**src/rtl/fp_long_rs.sv**
```systemverilog
// Reservation station and completion buffer for long-latency FP ops (FDIV/FSQRT).
// Wakes operands from the FPR CDB, dispatches the oldest ready op under credit control, and queues results for the CDB.
module fp_long_rs #(
  parameter int unsigned N_ENTRY   = 4,
  parameter int unsigned TAG_W     = 6,
  parameter int unsigned LAT       = 8,
  parameter int unsigned OUT_DEPTH = 4
) (
  input  logic                   clk,
  input  logic                   reset_n,
  input  logic                   flush,
  input  logic                   issue_valid,
  output logic                   issue_ready,
  input  logic                   issue_op,
  input  logic [TAG_W-1:0]       issue_tag,
  input  logic [1:0]             opd_valid,
  input  logic [1:0][TAG_W-1:0]  opd_tag,
  input  logic [1:0][31:0]       opd_data,
  input  logic                   cdb_valid,
  input  logic [TAG_W-1:0]       cdb_tag,
  input  logic [31:0]            cdb_data,
  output logic                   core_valid,
  output logic                   core_op,
  output logic [31:0]            core_a,
  output logic [31:0]            core_b,
  input  logic [31:0]            core_result,
  output logic                   cdb_req_valid,
  input  logic                   cdb_req_ready,
  output logic [TAG_W-1:0]       cdb_req_tag,
  output logic [31:0]            cdb_req_data
);

  localparam int unsigned SEL_W = $clog2(N_ENTRY);
  localparam int unsigned CNT_W = $clog2(N_ENTRY + 1);
  localparam int unsigned PTR_W = (OUT_DEPTH > 1) ? $clog2(OUT_DEPTH) : 1;
  localparam int unsigned CRD_W = $clog2(OUT_DEPTH + 1);

  typedef struct packed {
    logic                  v;
    logic                  op;
    logic [TAG_W-1:0]      tag;
    logic [1:0]            ov;
    logic [1:0][TAG_W-1:0] otag;
    logic [1:0][31:0]      od;
  } ent_t;

  ent_t               r_ent [N_ENTRY];
  ent_t               w_wk  [N_ENTRY];
  ent_t               w_nxt [N_ENTRY];
  ent_t               w_new;
  logic [N_ENTRY-1:0] w_rdy;
  logic [SEL_W-1:0]   w_sel;
  logic               w_any;
  logic               w_disp;
  logic               w_issue;
  logic [CNT_W-1:0]   w_cnt;

  logic [LAT-1:0]     r_inf_v;
  logic [TAG_W-1:0]   r_inf_tag [LAT];

  logic [TAG_W-1:0]   r_fq_tag  [OUT_DEPTH];
  logic [31:0]        r_fq_data [OUT_DEPTH];
  logic [PTR_W-1:0]   r_wr;
  logic [PTR_W-1:0]   r_rd;
  logic [CRD_W-1:0]   r_fcnt;
  logic [CRD_W-1:0]   w_fcnt_nxt;
  logic               r_fvalid;
  logic [CRD_W-1:0]   r_credits;
  logic               w_push;
  logic               w_pop;

  function automatic logic [PTR_W-1:0] ptr_inc(input logic [PTR_W-1:0] p);
    return (p == PTR_W'(OUT_DEPTH - 1)) ? '0 : p + PTR_W'(1);
  endfunction

  // Oldest ready entry; scanning downward leaves the lowest index selected
  always_comb begin
    w_rdy = '0;
    w_any = 1'b0;
    w_sel = '0;
    for (int i = int'(N_ENTRY) - 1; i >= 0; i--) begin
      w_rdy[i] = r_ent[i].v & (&r_ent[i].ov);
      if (w_rdy[i]) begin
        w_any = 1'b1;
        w_sel = SEL_W'(i);
      end
    end
  end

  assign w_disp      = w_any & (r_credits != '0) & ~flush;
  assign issue_ready = ~r_ent[N_ENTRY-1].v | w_disp;
  assign w_issue     = issue_valid & issue_ready & ~flush;

  assign core_valid  = w_disp;
  assign core_op     = r_ent[w_sel].op;
  assign core_a      = r_ent[w_sel].od[0];
  assign core_b      = r_ent[w_sel].od[1];

  // Occupancy after this cycle's dispatch = slot for the incoming op
  always_comb begin
    w_cnt = '0;
    for (int i = 0; i < int'(N_ENTRY); i++) begin
      w_cnt = w_cnt + CNT_W'(r_ent[i].v);
    end
    if (w_disp) begin
      w_cnt = w_cnt - CNT_W'(1);
    end
  end

  always_comb begin
    w_new      = '0;
    w_new.v    = 1'b1;
    w_new.op   = issue_op;
    w_new.tag  = issue_tag;
    w_new.otag = opd_tag;
    for (int j = 0; j < 2; j++) begin
      if (opd_valid[j] || (j == 1 && issue_op)) begin
        w_new.ov[j] = 1'b1;
        w_new.od[j] = opd_data[j];
      end else if (cdb_valid && opd_tag[j] == cdb_tag) begin
        w_new.ov[j] = 1'b1;
        w_new.od[j] = cdb_data;
      end
    end
  end

  // Wakeup, then remove dispatched entry and shift down, then insert new op
  always_comb begin
    for (int i = 0; i < int'(N_ENTRY); i++) begin
      w_wk[i] = r_ent[i];
      for (int j = 0; j < 2; j++) begin
        if (r_ent[i].v && !r_ent[i].ov[j] && cdb_valid && r_ent[i].otag[j] == cdb_tag) begin
          w_wk[i].ov[j] = 1'b1;
          w_wk[i].od[j] = cdb_data;
        end
      end
    end
    for (int i = 0; i < int'(N_ENTRY) - 1; i++) begin
      w_nxt[i] = (w_disp && SEL_W'(i) >= w_sel) ? w_wk[i+1] : w_wk[i];
    end
    w_nxt[N_ENTRY-1] = w_disp ? '0 : w_wk[N_ENTRY-1];
    for (int i = 0; i < int'(N_ENTRY); i++) begin
      if (w_issue && CNT_W'(i) == w_cnt) begin
        w_nxt[i] = w_new;
      end
    end
  end

  always_ff @(posedge clk or negedge reset_n) begin
    if (!reset_n) begin
      for (int i = 0; i < int'(N_ENTRY); i++) r_ent[i] <= '0;
    end else if (flush) begin
      for (int i = 0; i < int'(N_ENTRY); i++) r_ent[i] <= '0;
    end else begin
      for (int i = 0; i < int'(N_ENTRY); i++) r_ent[i] <= w_nxt[i];
    end
  end

  // Tags of ops in the core; stage LAT-1 lines up with core_result
  always_ff @(posedge clk or negedge reset_n) begin
    if (!reset_n) begin
      r_inf_v <= '0;
      for (int i = 0; i < int'(LAT); i++) r_inf_tag[i] <= '0;
    end else if (flush) begin
      r_inf_v <= '0;
    end else begin
      r_inf_v[0]   <= w_disp;
      r_inf_tag[0] <= r_ent[w_sel].tag;
      for (int i = 1; i < int'(LAT); i++) begin
        r_inf_v[i]   <= r_inf_v[i-1];
        r_inf_tag[i] <= r_inf_tag[i-1];
      end
    end
  end

  assign w_push        = r_inf_v[LAT-1];
  assign w_pop         = r_fvalid & cdb_req_ready;
  assign cdb_req_valid = r_fvalid;
  assign cdb_req_tag   = r_fq_tag[r_rd];
  assign cdb_req_data  = r_fq_data[r_rd];

  always_comb begin
    w_fcnt_nxt = r_fcnt;
    if (w_push && !w_pop) begin
      w_fcnt_nxt = r_fcnt + CRD_W'(1);
    end else if (!w_push && w_pop) begin
      w_fcnt_nxt = r_fcnt - CRD_W'(1);
    end
  end

  always_ff @(posedge clk) begin
    if (w_push && !flush) begin
      r_fq_tag[r_wr]  <= r_inf_tag[LAT-1];
      r_fq_data[r_wr] <= core_result;
    end
  end

  always_ff @(posedge clk or negedge reset_n) begin
    if (!reset_n) begin
      r_wr      <= '0;
      r_rd      <= '0;
      r_fcnt    <= '0;
      r_fvalid  <= 1'b0;
      r_credits <= CRD_W'(OUT_DEPTH);
    end else if (flush) begin
      r_wr      <= '0;
      r_rd      <= '0;
      r_fcnt    <= '0;
      r_fvalid  <= 1'b0;
      r_credits <= CRD_W'(OUT_DEPTH);
    end else begin
      if (w_push) r_wr <= ptr_inc(r_wr);
      if (w_pop)  r_rd <= ptr_inc(r_rd);
      r_fcnt   <= w_fcnt_nxt;
      r_fvalid <= (w_fcnt_nxt != '0);
      if (w_disp && !w_pop) begin
        r_credits <= r_credits - CRD_W'(1);
      end else if (!w_disp && w_pop) begin
        r_credits <= r_credits + CRD_W'(1);
      end
    end
  end

endmodule

```
**config.mk**
```make
export PLATFORM = asap7
export DESIGN_NAME = fp_long_rs
export DESIGN_NICKNAME = d
export VERILOG_FILES = /design/src/rtl/fp_long_rs.sv
export SDC_FILE = /design/constraint.sdc
export NUM_CORES = 1
export LEC_CHECK = 0
export BUFFER_PORTS_ARGS = -buffer_cell BUFx2_ASAP7_75t_R
export CORE_MARGIN = 3
export CORE_UTILIZATION = 55
export CORNER = TC
export CTS_CLUSTER_DIAMETER = 20
export DETAILED_ROUTE_END_ITERATION = 16
export PLACE_DENSITY = 0.84
export SLEW_MARGIN = 20
export SYNTH_ARGS = -nofsm -noshare
export SYNTH_HDL_FRONTEND = slang
export SYNTH_SLANG_ARGS = --single-unit
```
**constraint.sdc**
```tcl
# times in ps, capacitances in fF
create_clock -name clk -period 592 [get_ports clk]
set_clock_uncertainty 10 [all_clocks]
set_input_delay 59.2 -clock clk [delete_from_list [all_inputs] [get_ports clk]]
set_output_delay 59.2 -clock clk [all_outputs]
set_load 0.5 [all_outputs]
```
Yosys cells after proc, flatten, opt, wreduce, memory -nomap -nowiden

Memories as Yosys holds them, arrays and structs flattened.
Cells that the tools add are included.

Bits in writable memories: 152
Word-level logic and storage cells: 219
Memories kept: 2
Bits of input ports: 161
Flip-flop bits (word level): 411

Memory list:

| name      | words | bits a word | rd ports | clocked after memory_dff | write ports | RTL line | source |
|---|---|---|---|---|---|---|---|
| r_fq_data | 4     | 32          | 1        | 0                        | 1           | 62       | `logic [31:0] r_fq_data [OUT_DEPTH];` |
| r_fq_tag  | 4     | 6           | 1        | 0                        | 1           | 61       | `logic [TAG_W-1:0] r_fq_tag [OUT_DEPTH];` |

Bitwise logic cells: 13
Reductions and logical operators: 67
$lt $le $gt $ge: 4
Multiplexer cells: 61
Eq/ne operators: 15
Add/sub/neg operators: 10

Operators with widths:

| kind                                                              | number |
|---|---|
| two-way mux 86 bit                                                | 8 |
| two-way mux 32 bit                                                | 12 |
| two-way mux 344 bit                                               | 1 |
| binary-select mux 86 bit (select 2 bit)                           | 1 |
| two-way mux 85 bit                                                | 2 |
| equality test 6 bit                                               | 10 |
| logical AND 1 bit                                                 | 38 |
| two-way mux 3 bit                                                 | 7 |
| nonzero test 3 bit                                                | 7 |
| two-way mux 2 bit                                                 | 10 |
| two-way mux 1 bit                                                 | 19 |
| logical NOT 1 bit                                                 | 12 |
| AND 1 bit                                                         | 9 |
| subtractor 3 x 1 -> 3 bit (second input constant)                 | 3 |
| two-way mux 8 bit                                                 | 1 |
| AND reduction 2 bit                                               | 4 |
| nonzero test 4 bit                                                | 2 |
| adder 3 x 1 -> 3 bit (second input constant)                      | 2 |
| equality test 2 x 3 -> 1 bit (first input constant)               | 2 |
| adder 2 x 1 -> 2 bit (second input constant)                      | 2 |
| equality test 2 bit (second input constant)                       | 2 |
| greater-or-equal comparator 1 x 2 -> 1 bit (first input constant) | 2 |
| nonzero test 2 bit                                                | 2 |
| adder 2 x 1 -> 3 bit                                              | 1 |
| other kinds (10)                                                  | 11 |

Longest topological paths before layout

Gate-level depths: netlist of the first run.

Depth after elaboration: 14
Mapped depth: 13

Worst setup path before layout of the first run

Ideal clock, no wire load.

Kind: register to register
Start: reg, netlist name r_ent[85]
End: reg, netlist name r_ent[241]
Arrival: 474.7 ps
Stages on the path, launching flop included: 11
Required time: 556.2 ps
Setup slack: 81.5 ps
Library setup time: 25.8 ps
Cells stage by stage: DFFASRHQNx1 > INVx1 > FAx1 > XOR2x2 > AOI211x1 > XOR2x2 > OR3x1 > BUFx2 > BUFx2 > OA211x2 > AOI21x1

Cells in the longest elaborated chain, start to end: 13
Elaborated cells on any way between the ends: 25
Those cells by class: add/sub: 2; order compare: 1; eq/ne: 1; mux: 11; bitwise: 7; reduce/logical: 3

Ends and longest elaborated chain:

| item |
|---|
| parallel branches: the longest is 13 deep, another holds adder 3 x 1 -> 3 bit |

Parallel ways; which one is timed is not known.
A chain may end at the register's enable or synchronous reset.

Worst setup path in the final report of the first run

Start: reg, netlist name r_ent[76]
End: out core_a[2]

Cells in the longest elaborated chain, start to end: 10

Ends and longest elaborated chain:

| item                                      | RTL line | source |
|---|---|---|
| AND reduction 2 bit                       | 82       | `w_rdy[i] = r_ent[i].v & (&r_ent[i].ov);` |
| AND 1 bit                                 | 82       |  |
| two-way mux 2 bit (4 in a row)            | 83       | `if (w_rdy[i]) begin` |
| inverter 2 -> 3 bit (implied by the code) | 96       | `assign core_a = r_ent[w_sel].od[0];` |
| binary-select mux 86 bit (select 2 bit)   | 96       |  |
| two-way mux 85 bit (2 in a row)           | n/a      |  |
| end: declaration                          | 24       | `output logic [31:0] core_a,` |

No other way between the ends. The select of a mux whose other input is x is not followed.

==> summary.txt, run 1 <==
STA
  – Max_slew headroom: 20.9%
  – Fin crit share: 96.7%
  – Pins over their slew limit: 0
  – Setup TNS: 0 ps
  – Post-route minimum period: 572 ps
  – Max Clk Rate: 1750 MHz
  – RSZ-0062 raised after global routing: no
  – Slew @ Worst Pin: 253 ps
  – Setup ws final: 19.8 ps
  – # setup viols final: 0
  – Final hold violation count: 0

Global route
  – Gr ovfl total: 0
  – Number of global-route vias before repair: 35.8k
  – First-pass GRT wire length: 20800 um
  – Largest net degree at the start of global routing: 141
  – Overall fraction of global-route tracks in use: 11.9%

Synthesis
  – Commonest cells in the netlist: AO21x1, DFFASRHQNx1, BUFx2
  – Synth Register Bits: 563
  – Main synth FF type: DFFASRHQNx1
  – Dominant cells by area after synthesis: DFFASRHQNx1, DFFHQNx1, AO21x1
  – Largest area contributor in the netlist: DFFASRHQNx1
  – Async S/R FF share, synth: 73.0%
  – Cell Area, Synth: 523 um2
  – Most frequent cell after synthesis: AO21x1
  – Register area share after synthesis: 38.3%
  – Yosys warnings: 1
  – Synthesized instance count: 3886
  – Synth unique cells: 39
  – Syn avg cell area: 0.135 um2
  – Yosys top cell area share: 29.8%

Setup path
  – Setup Crit Path Kind: reg -> out
  – Reg2reg start: r_ent[171]
  – Crit path capture type: primary output
  – Critical path peak fanout: 51
  – Worst Setup Start Kind: flop
  – Worst EP required: 523 ps
  – Launch point of the worst path: r_ent[76]
  – Crit path DAT: 503 ps

Placed design
  – # placed instances: 4512
  – Port buffer count: 266
  – Gpl congestion: 0.604
  – Detailed Place HPWL: 8870 um
  – Worst slack, placed: 44.1 ps

Clock tree
  – H-Tree Depth: 2
  – CTS sink count: 563
  – Clock latency on the worst-skew pair: 100 ps
  – Setup bufs post-CTS: 0
  – Worst-path clk slew: 17 ps
  – CTS Buf Count: 34
  – Clk Tree Root Cell: BUFx8
  – Hold_buf cts: 115
  – CTS tree: built
  – CTS max path bufs: 3

Final layout
  – Post-Layout Cell Count: 4687
  – Layout area overhead: 8.87%
  – Nets: 4544
  – Footprint of the multi-input gates: 279 um2
  – # diodes: 0
  – FILL cells: 4688
  – Share of cells above drive strength 1: 34.7%
  – Register area: 200 um2

Drt
  – DR vias/cell: 8.72
  – Routed via count: 40.8k
  – Initial DRC Count: 1182
  – Drt wl/cell: 3.01 um
  – Router iterations before antenna repair: 5
  – Drc violations: 0
  – Post-route ant nets: 0
  – Final wirelength: 14100 um

Floorplan
  – Die Y: 36.8 um
  – Io pins: 267
  – Rows: 113
  – Die area: 1360 um2
  – Initial core utilization: 55.7%
  – Die X: 36.8 um
  – Total core area: 939 um2

Power
  – Lkg Pwr: 469 nW
  – VDD IR max: 4450 uV
  – PD cells: 6150 nW/um2

Job
  – # Max-Cap Violations: 0

Hold path
  – Worst hold path type: in -> reg
  – Hold path startpoint: opd_tag[10]

Run status
  – Status: completed
-- metal layers --
metal / GRT usage (%) / wire [um] / vias up
M1: - / - / 14254
M2: 26.0 / 3950 / 21803
M3: 24.2 / 6730 / 4309
M4: 5.08 / 2830 / 468
M5: 2.89 / 587 / 12
M6: 0.0537 / 10 / 2
M7: 0.00816 / 0 / -
-- where the power goes --
| part | internal (W) | switching, W |
|---|---|---|
| Clock | 0.000446 | 0.000419 |
| Combinational | 0.000671 | 0.000700 |
| Sequential | 0.00112 | 0.000139 |
| Total | 0.00224 | 0.00126 |
-- through the flow --
step | hold WS, ps | power, W | area, um2 | utilization [%]
after floorplan | 22.5 | 0.00238 | 541 | -
after global placement | 40.0 | 0.00261 | 546 | 58.1
after detailed placement | 39.9 | 0.00263 | 547 | 58.2
after CTS | 0.217 | 0.00348 | 569 | 60.6
after global routing | 0.0523 | 0.00359 | 570 | 60.7
final | 3.00 | 0.00350 | 570 | 60.7
-- area by class of cell --
type | count | area share [%]
Clock buffer | 49 | 2.18
Clock inverter | 10 | 0.271
Inverter | 271 | 2.10
Multi-Input combinational cell | 2633 | 49.0
Sequential cell | 563 | 35.1
Tap cell | 283 | 1.45
Tie cell | 411 | 3.16
Timing Repair Buffer | 467 | 6.67
-- placed cells by master (no fill, tap or decap), types with 52 or more instances in the layout --
| cell type | count |
|---|---|
| AO32x1 | 98 |
| AOI21x1 | 139 |
| BUFx2 | 382 |
| DFFHQNx1 | 152 |
| BUFx3 | 52 |
| AND3x1 | 58 |
| OR3x1 | 154 |
| OAI22x1 | 161 |
| NOR2x1 | 152 |
| OA211x2 | 293 |
| OA21x2 | 102 |
| OR2x2 | 201 |
| INVx1 | 269 |
| DFFASRHQNx1 | 411 |
| NAND2x1 | 224 |
| AND2x2 | 228 |
| AO21x1 | 497 |
| TIEHIx1 | 411 |
-- cell families (layout without fill, tap and decap cells) --
logic type / count (synthesis) / after routing / share of synthesized area [%]
xor gates and xnor gates: 71 / 71 / 2.18
and+or+nand+nor: 1122 / 1122 / 19.4
other: 1 / 411 / 0.00836
DFF: 563 / 563 / 38.3
buffers and inverters: 689 / 797 / 8.35
adders and majority gates: 2 / 2 / 0.0780
AOI/OAI and AO/OA: 1438 / 1438 / 31.8
-- flip-flops by register name, summed over array words and instances, names as in the netlist --
name,count
r_ent,344
r_fq_data,128
r_inf_tag,48
r_fq_tag,24
r_inf_v,8
r_credits,3
r_fcnt,3
r_rd,2
r_wr,2
cdb_req_valid,1
-- worst paths after layout --
path                              end  slack [ps]  cells past startpoint
max                         core_a[2]          20                      8
min                        r_ent[332]           3                      3
max reg2reg                 r_ent[54]          24                      9
min reg2reg                r_inf_v[1]          31                      1
max in group asynchronous  r_ent[169]         423                      5
min in group asynchronous  r_inf_v[2]          19                      4
-- critical path, stage by stage (launching register included) --
cell         delay (ps)
DFFASRHQNx1          90
OA33x2               61
INVx1                17
AND2x2               48
BUFx6f               50
NAND2x1              16
OA211x2              41
AO21x1               31
BUFx2                25
Power figures use the tool's default switching activity.
==> run 2, diff against run 1 <==
Settings changed: ABC_AREA from default to 1.
Clock period 592 ps to 550 ps, I/O delays scaled along.
==> run 2 against run 1 <==
Effect of this change:
- the run now ends with slew limit unresolved
- routed wire length rose by 12%
- register-to-register slack got worse by 18 ps
- largest cell class unchanged
- critical endpoint is now r_ent[40]
- combinational power grew 17%
==> summary.txt, run 2 <==
Hold path
  – Worst hold path type: in -> reg

STA
  – Setup TNS: 0 ps (unchanged)
  – Final hold violation count: 0 (unchanged)
  – RSZ-0062 raised after global routing: no
  – Max_slew headroom: -2.10% (-23 points)
  – Pins over their slew limit: 22 (+22)
  – Post-route minimum period: 544 ps
  – Max Clk Rate: 1840 MHz
  – Slew @ Worst Pin: 327 ps (+73.8 ps)
  – # setup viols final: 0 (unchanged)
  – Fin crit share: 99.0%

Synthesis
  – Synth unique cells: 35 (-10%)
  – Yosys top cell area share: 26.7% (-3.1 points)
  – Register area share after synthesis: 34.2% (-4.0 points)
  – Most frequent cell after synthesis: NAND2x1
  – Dominant cells by area after synthesis: DFFASRHQNx1, NAND2x1, OAI21x1
  – Synth Register Bits: 563 (unchanged)
  – Cell Area, Synth: 584 um2 (+12%)
  – Synthesized instance count: 4563 (+17%)
  – Largest area contributor in the netlist: DFFASRHQNx1
  – Main synth FF type: DFFASRHQNx1
  – Async S/R FF share, synth: 73.0% (unchanged)
  – Syn avg cell area: 0.128 um2 (-4.9%)
  – Commonest cells in the netlist: NAND2x1, NOR2x1, AO21x1
  – Yosys warnings: 1 (unchanged)

Placed design
  – Port buffer count: 266 (unchanged)
  – Detailed Place HPWL: 9940 um (+12%)
  – Gpl congestion: 0.593 (-1.8%)

Drt
  – Final wirelength: 15900 um (+12%)
  – M3 Routed Length: 7720 um (+15%)
  – Initial DRC Count: 882 (-25%)
  – Router iterations before antenna repair: 5 (unchanged)
  – DR vias/cell: 8.12 (-6.9%)
  – M2 wire length: 4690 um (+19%)
  – Drc violations: 0 (unchanged)
  – DR WL M4: 2850 um (+0.64%)
  – Routed via count: 45.1k (+10%)
  – Post-route ant nets: 0 (unchanged)
  – Drt wl/cell: 2.86 um (-5.1%)

Power
  – Lkg Pwr: 511 nW (+9.0%)
  – PD cells: 5980 nW/um2 (-2.7%)
  – Clock power frac: 26.0% (+1.3 points)
  – Sequential share of power: 32.9% (-3.2 points)
  – Sw Share: 40.5% (+4.6 points)
  – Internal power: 0.00231 W (+3.1%)
  – Psw: 0.00158 W (+25%)
  – Post-route total power: 0.00389 W (+11%)
  – Comb pwr share: 41.1% (+1.9 points)
  – VDD IR max: 5440 uV (+22%)

Final layout
  – Largest regs: r_ent: 344 flops, r_fq_data: 128 flops, r_inf_tag: 48 flops
  – Commonest cells after routing, fill and taps aside: NAND2x1, NOR2x1, BUFx2
  – Layout area overhead: 11.3%
  – Nets: 5394 (+19%)
  – Max reg flops: 344 (unchanged)
  – Share of cells above drive strength 1: 19.5% (-15 points)
  – Leading cell type in the layout, fill and taps excluded: NAND2x1
  – Largest Register: r_ent
  – # diodes: 0 (unchanged)

Setup path
  – Crit path DAT: 603 ps (+100 ps)
  – Slowest stage delay, CP: 76 ps (-14 ps)
  – Worst EP required: 609 ps (+86 ps)
  – Buf/Inv on CP: 5 (+2)
  – Worst Setup Start Kind: flop
  – Crit path capture type: flop
  – Critical Path, Cell by Cell: INVx2, FAx1, BUFx3, NOR2x1, XNOR2x2, INVx1, OAI21x1, NAND2x1, INVx1, NAND2x2, NAND2x1, BUFx8, OAI22x1
  – Critical path peak fanout: 54 (+5.9%)
  – Setup Crit Path Kind: reg -> reg
  – Worst-path cell with the longest stage delay: DFFASRHQNx1
  – CP top delay family: buffers and inverters

Floorplan
  – Die Y: 38.6 um (+4.8%)
  – Rows: 119 (+5.3%)
  – Die X: 38.6 um (+4.8%)
  – Total core area: 1050 um2 (+11%)
  – Initial core utilization: 55.9% (+0.15 points)
  – Io pins: 267 (unchanged)
  – Die area: 1490 um2 (+9.7%)

Clock tree
  – Worst-path clk slew: 20 ps (+3 ps)
  – Clock latency on the worst-skew pair: 101 ps (about the same)
  – CTS sink count: 563 (unchanged)
  – CTS Buf Count: 35 (+2.9%)
  – CTS max path bufs: 3 (unchanged)
  – CTS tree: built
  – Clk Tree Root Cell: BUFx8
  – H-Tree Depth: 2 (unchanged)

Run status
  – Failing checks: slew limit
  – Status: complete, but fails checks

Global route
  – Number of global-route vias before repair: 39.8k (+11%)
  – Largest net degree at the start of global routing: 106 (-25%)
  – First-pass GRT wire length: 23400 um (+13%)
  – Gr ovfl total: 0 (unchanged)
  – Overall fraction of global-route tracks in use: 12.4% (+0.43 points)

Job
  – # Max-Cap Violations: 0 (unchanged)
run 2: cell count changes in the layout (fill, tap and decap cells not counted), sizes merged, moves of 75 or more:
cell / before / now
BUF: 516 / 640
AND2: 228 / 132
AOI21: 139 / 383
NAND3: 6 / 207
NOR2: 152 / 528
NAND2: 224 / 703
OR2: 201 / 18
OA211: 293 / 0
OAI21: 35 / 433
OR3: 154 / 6
OAI22: 161 / 86
run 2: cell families after synthesis:
logic type / after synthesis / synth area share (%)
adders and majority gates: 3 / 0.0923
buffers and inverters: 703 / 7.24
other: 1 / 0.00748
and+or+nand+nor: 1713 / 28.4
AOI/OAI and AO/OA: 1516 / 28.2
xor gates and xnor gates: 64 / 1.76
DFF: 563 / 34.2
run 2: cell type report:
type	count	area [um2]
multi-input combinational	3296	342
tie	411	18.0
clock buffer	49	13.4
tap	298	8.69
sequential	563	200
clock inverter	14	2.61
timing repair buffer	591	50.5
fill	5122	396
inverter	333	14.9
run 2: final timing paths:
kind | startpoint | to | slack, ps | depth (start not counted)
hold reg to reg | r_inf_v[2] | r_inf_v[3] | 30 | 1
setup / recovery | r_ent[171] | r_ent[40] | 6 | 13
setup reg to reg | r_ent[171] | r_ent[40] | 6 | 13
min in group asynchronous | reset_n | r_credits[2] | 22 | 5
max in group asynchronous | reset_n | r_ent[131] | 391 | 5
hold / removal | cdb_data[16] | r_ent[48] | 4 | 4
run 2: power groups by stage:
stage	Sequential, W	Combinational (W)	Clock (W)
4_1_cts	0.00128	0.00158	0.00101
2_1_floorplan	0.00129	0.00126	0
3_3_place_gp	0.00130	0.00153	0
5_1_grt	0.00129	0.00166	0.00104
6_report	0.00128	0.00160	0.00101
3_5_place_dp	0.00130	0.00155	0
run 2: per-stage QoR:
step | hold WS (ps) | std cells | worst slack [ps] | area (um2) | util, %
finish | 3.89 | 5555 | 5.71 | 650 | 62.1
global route | 0.644 | 5555 | 2.12 | 650 | 62.1
CTS | 0.0942 | 5547 | 3.61 | 648 | 62.0
detailed placement | 40.1 | 5261 | 16.3 | 616 | 58.9
global placement | 39.4 | 5259 | 24.8 | 615 | 58.8
floorplan | 18.3 | 4973 | 59.9 | 602 | -
run 2: metal layers:
layer	share of wire (%)	GRT usage [%]	vias up
M1	-	-	15953
M2	30	27.8	24400
M3	49	25.4	4256
M4	18	4.23	450
M5	3.7	2.82	14
M6	0.050	0	6
M7	0.050	0.0223	-
run 2: repair_timing:
item | 4_1_cts | 5_1_grt
hold endpoints to repair | 373 | 0
setup buffers | 0 | 2
pin swaps | 0 | 2
hold buffers | 223 | 0
setup endpoints to repair | 2 | 139
run 2: worst min-delay path, stage by stage:
cell	delay [ps]
BUFx2	18
AND2x2	21
OAI21x1	21
OAI22x1	14
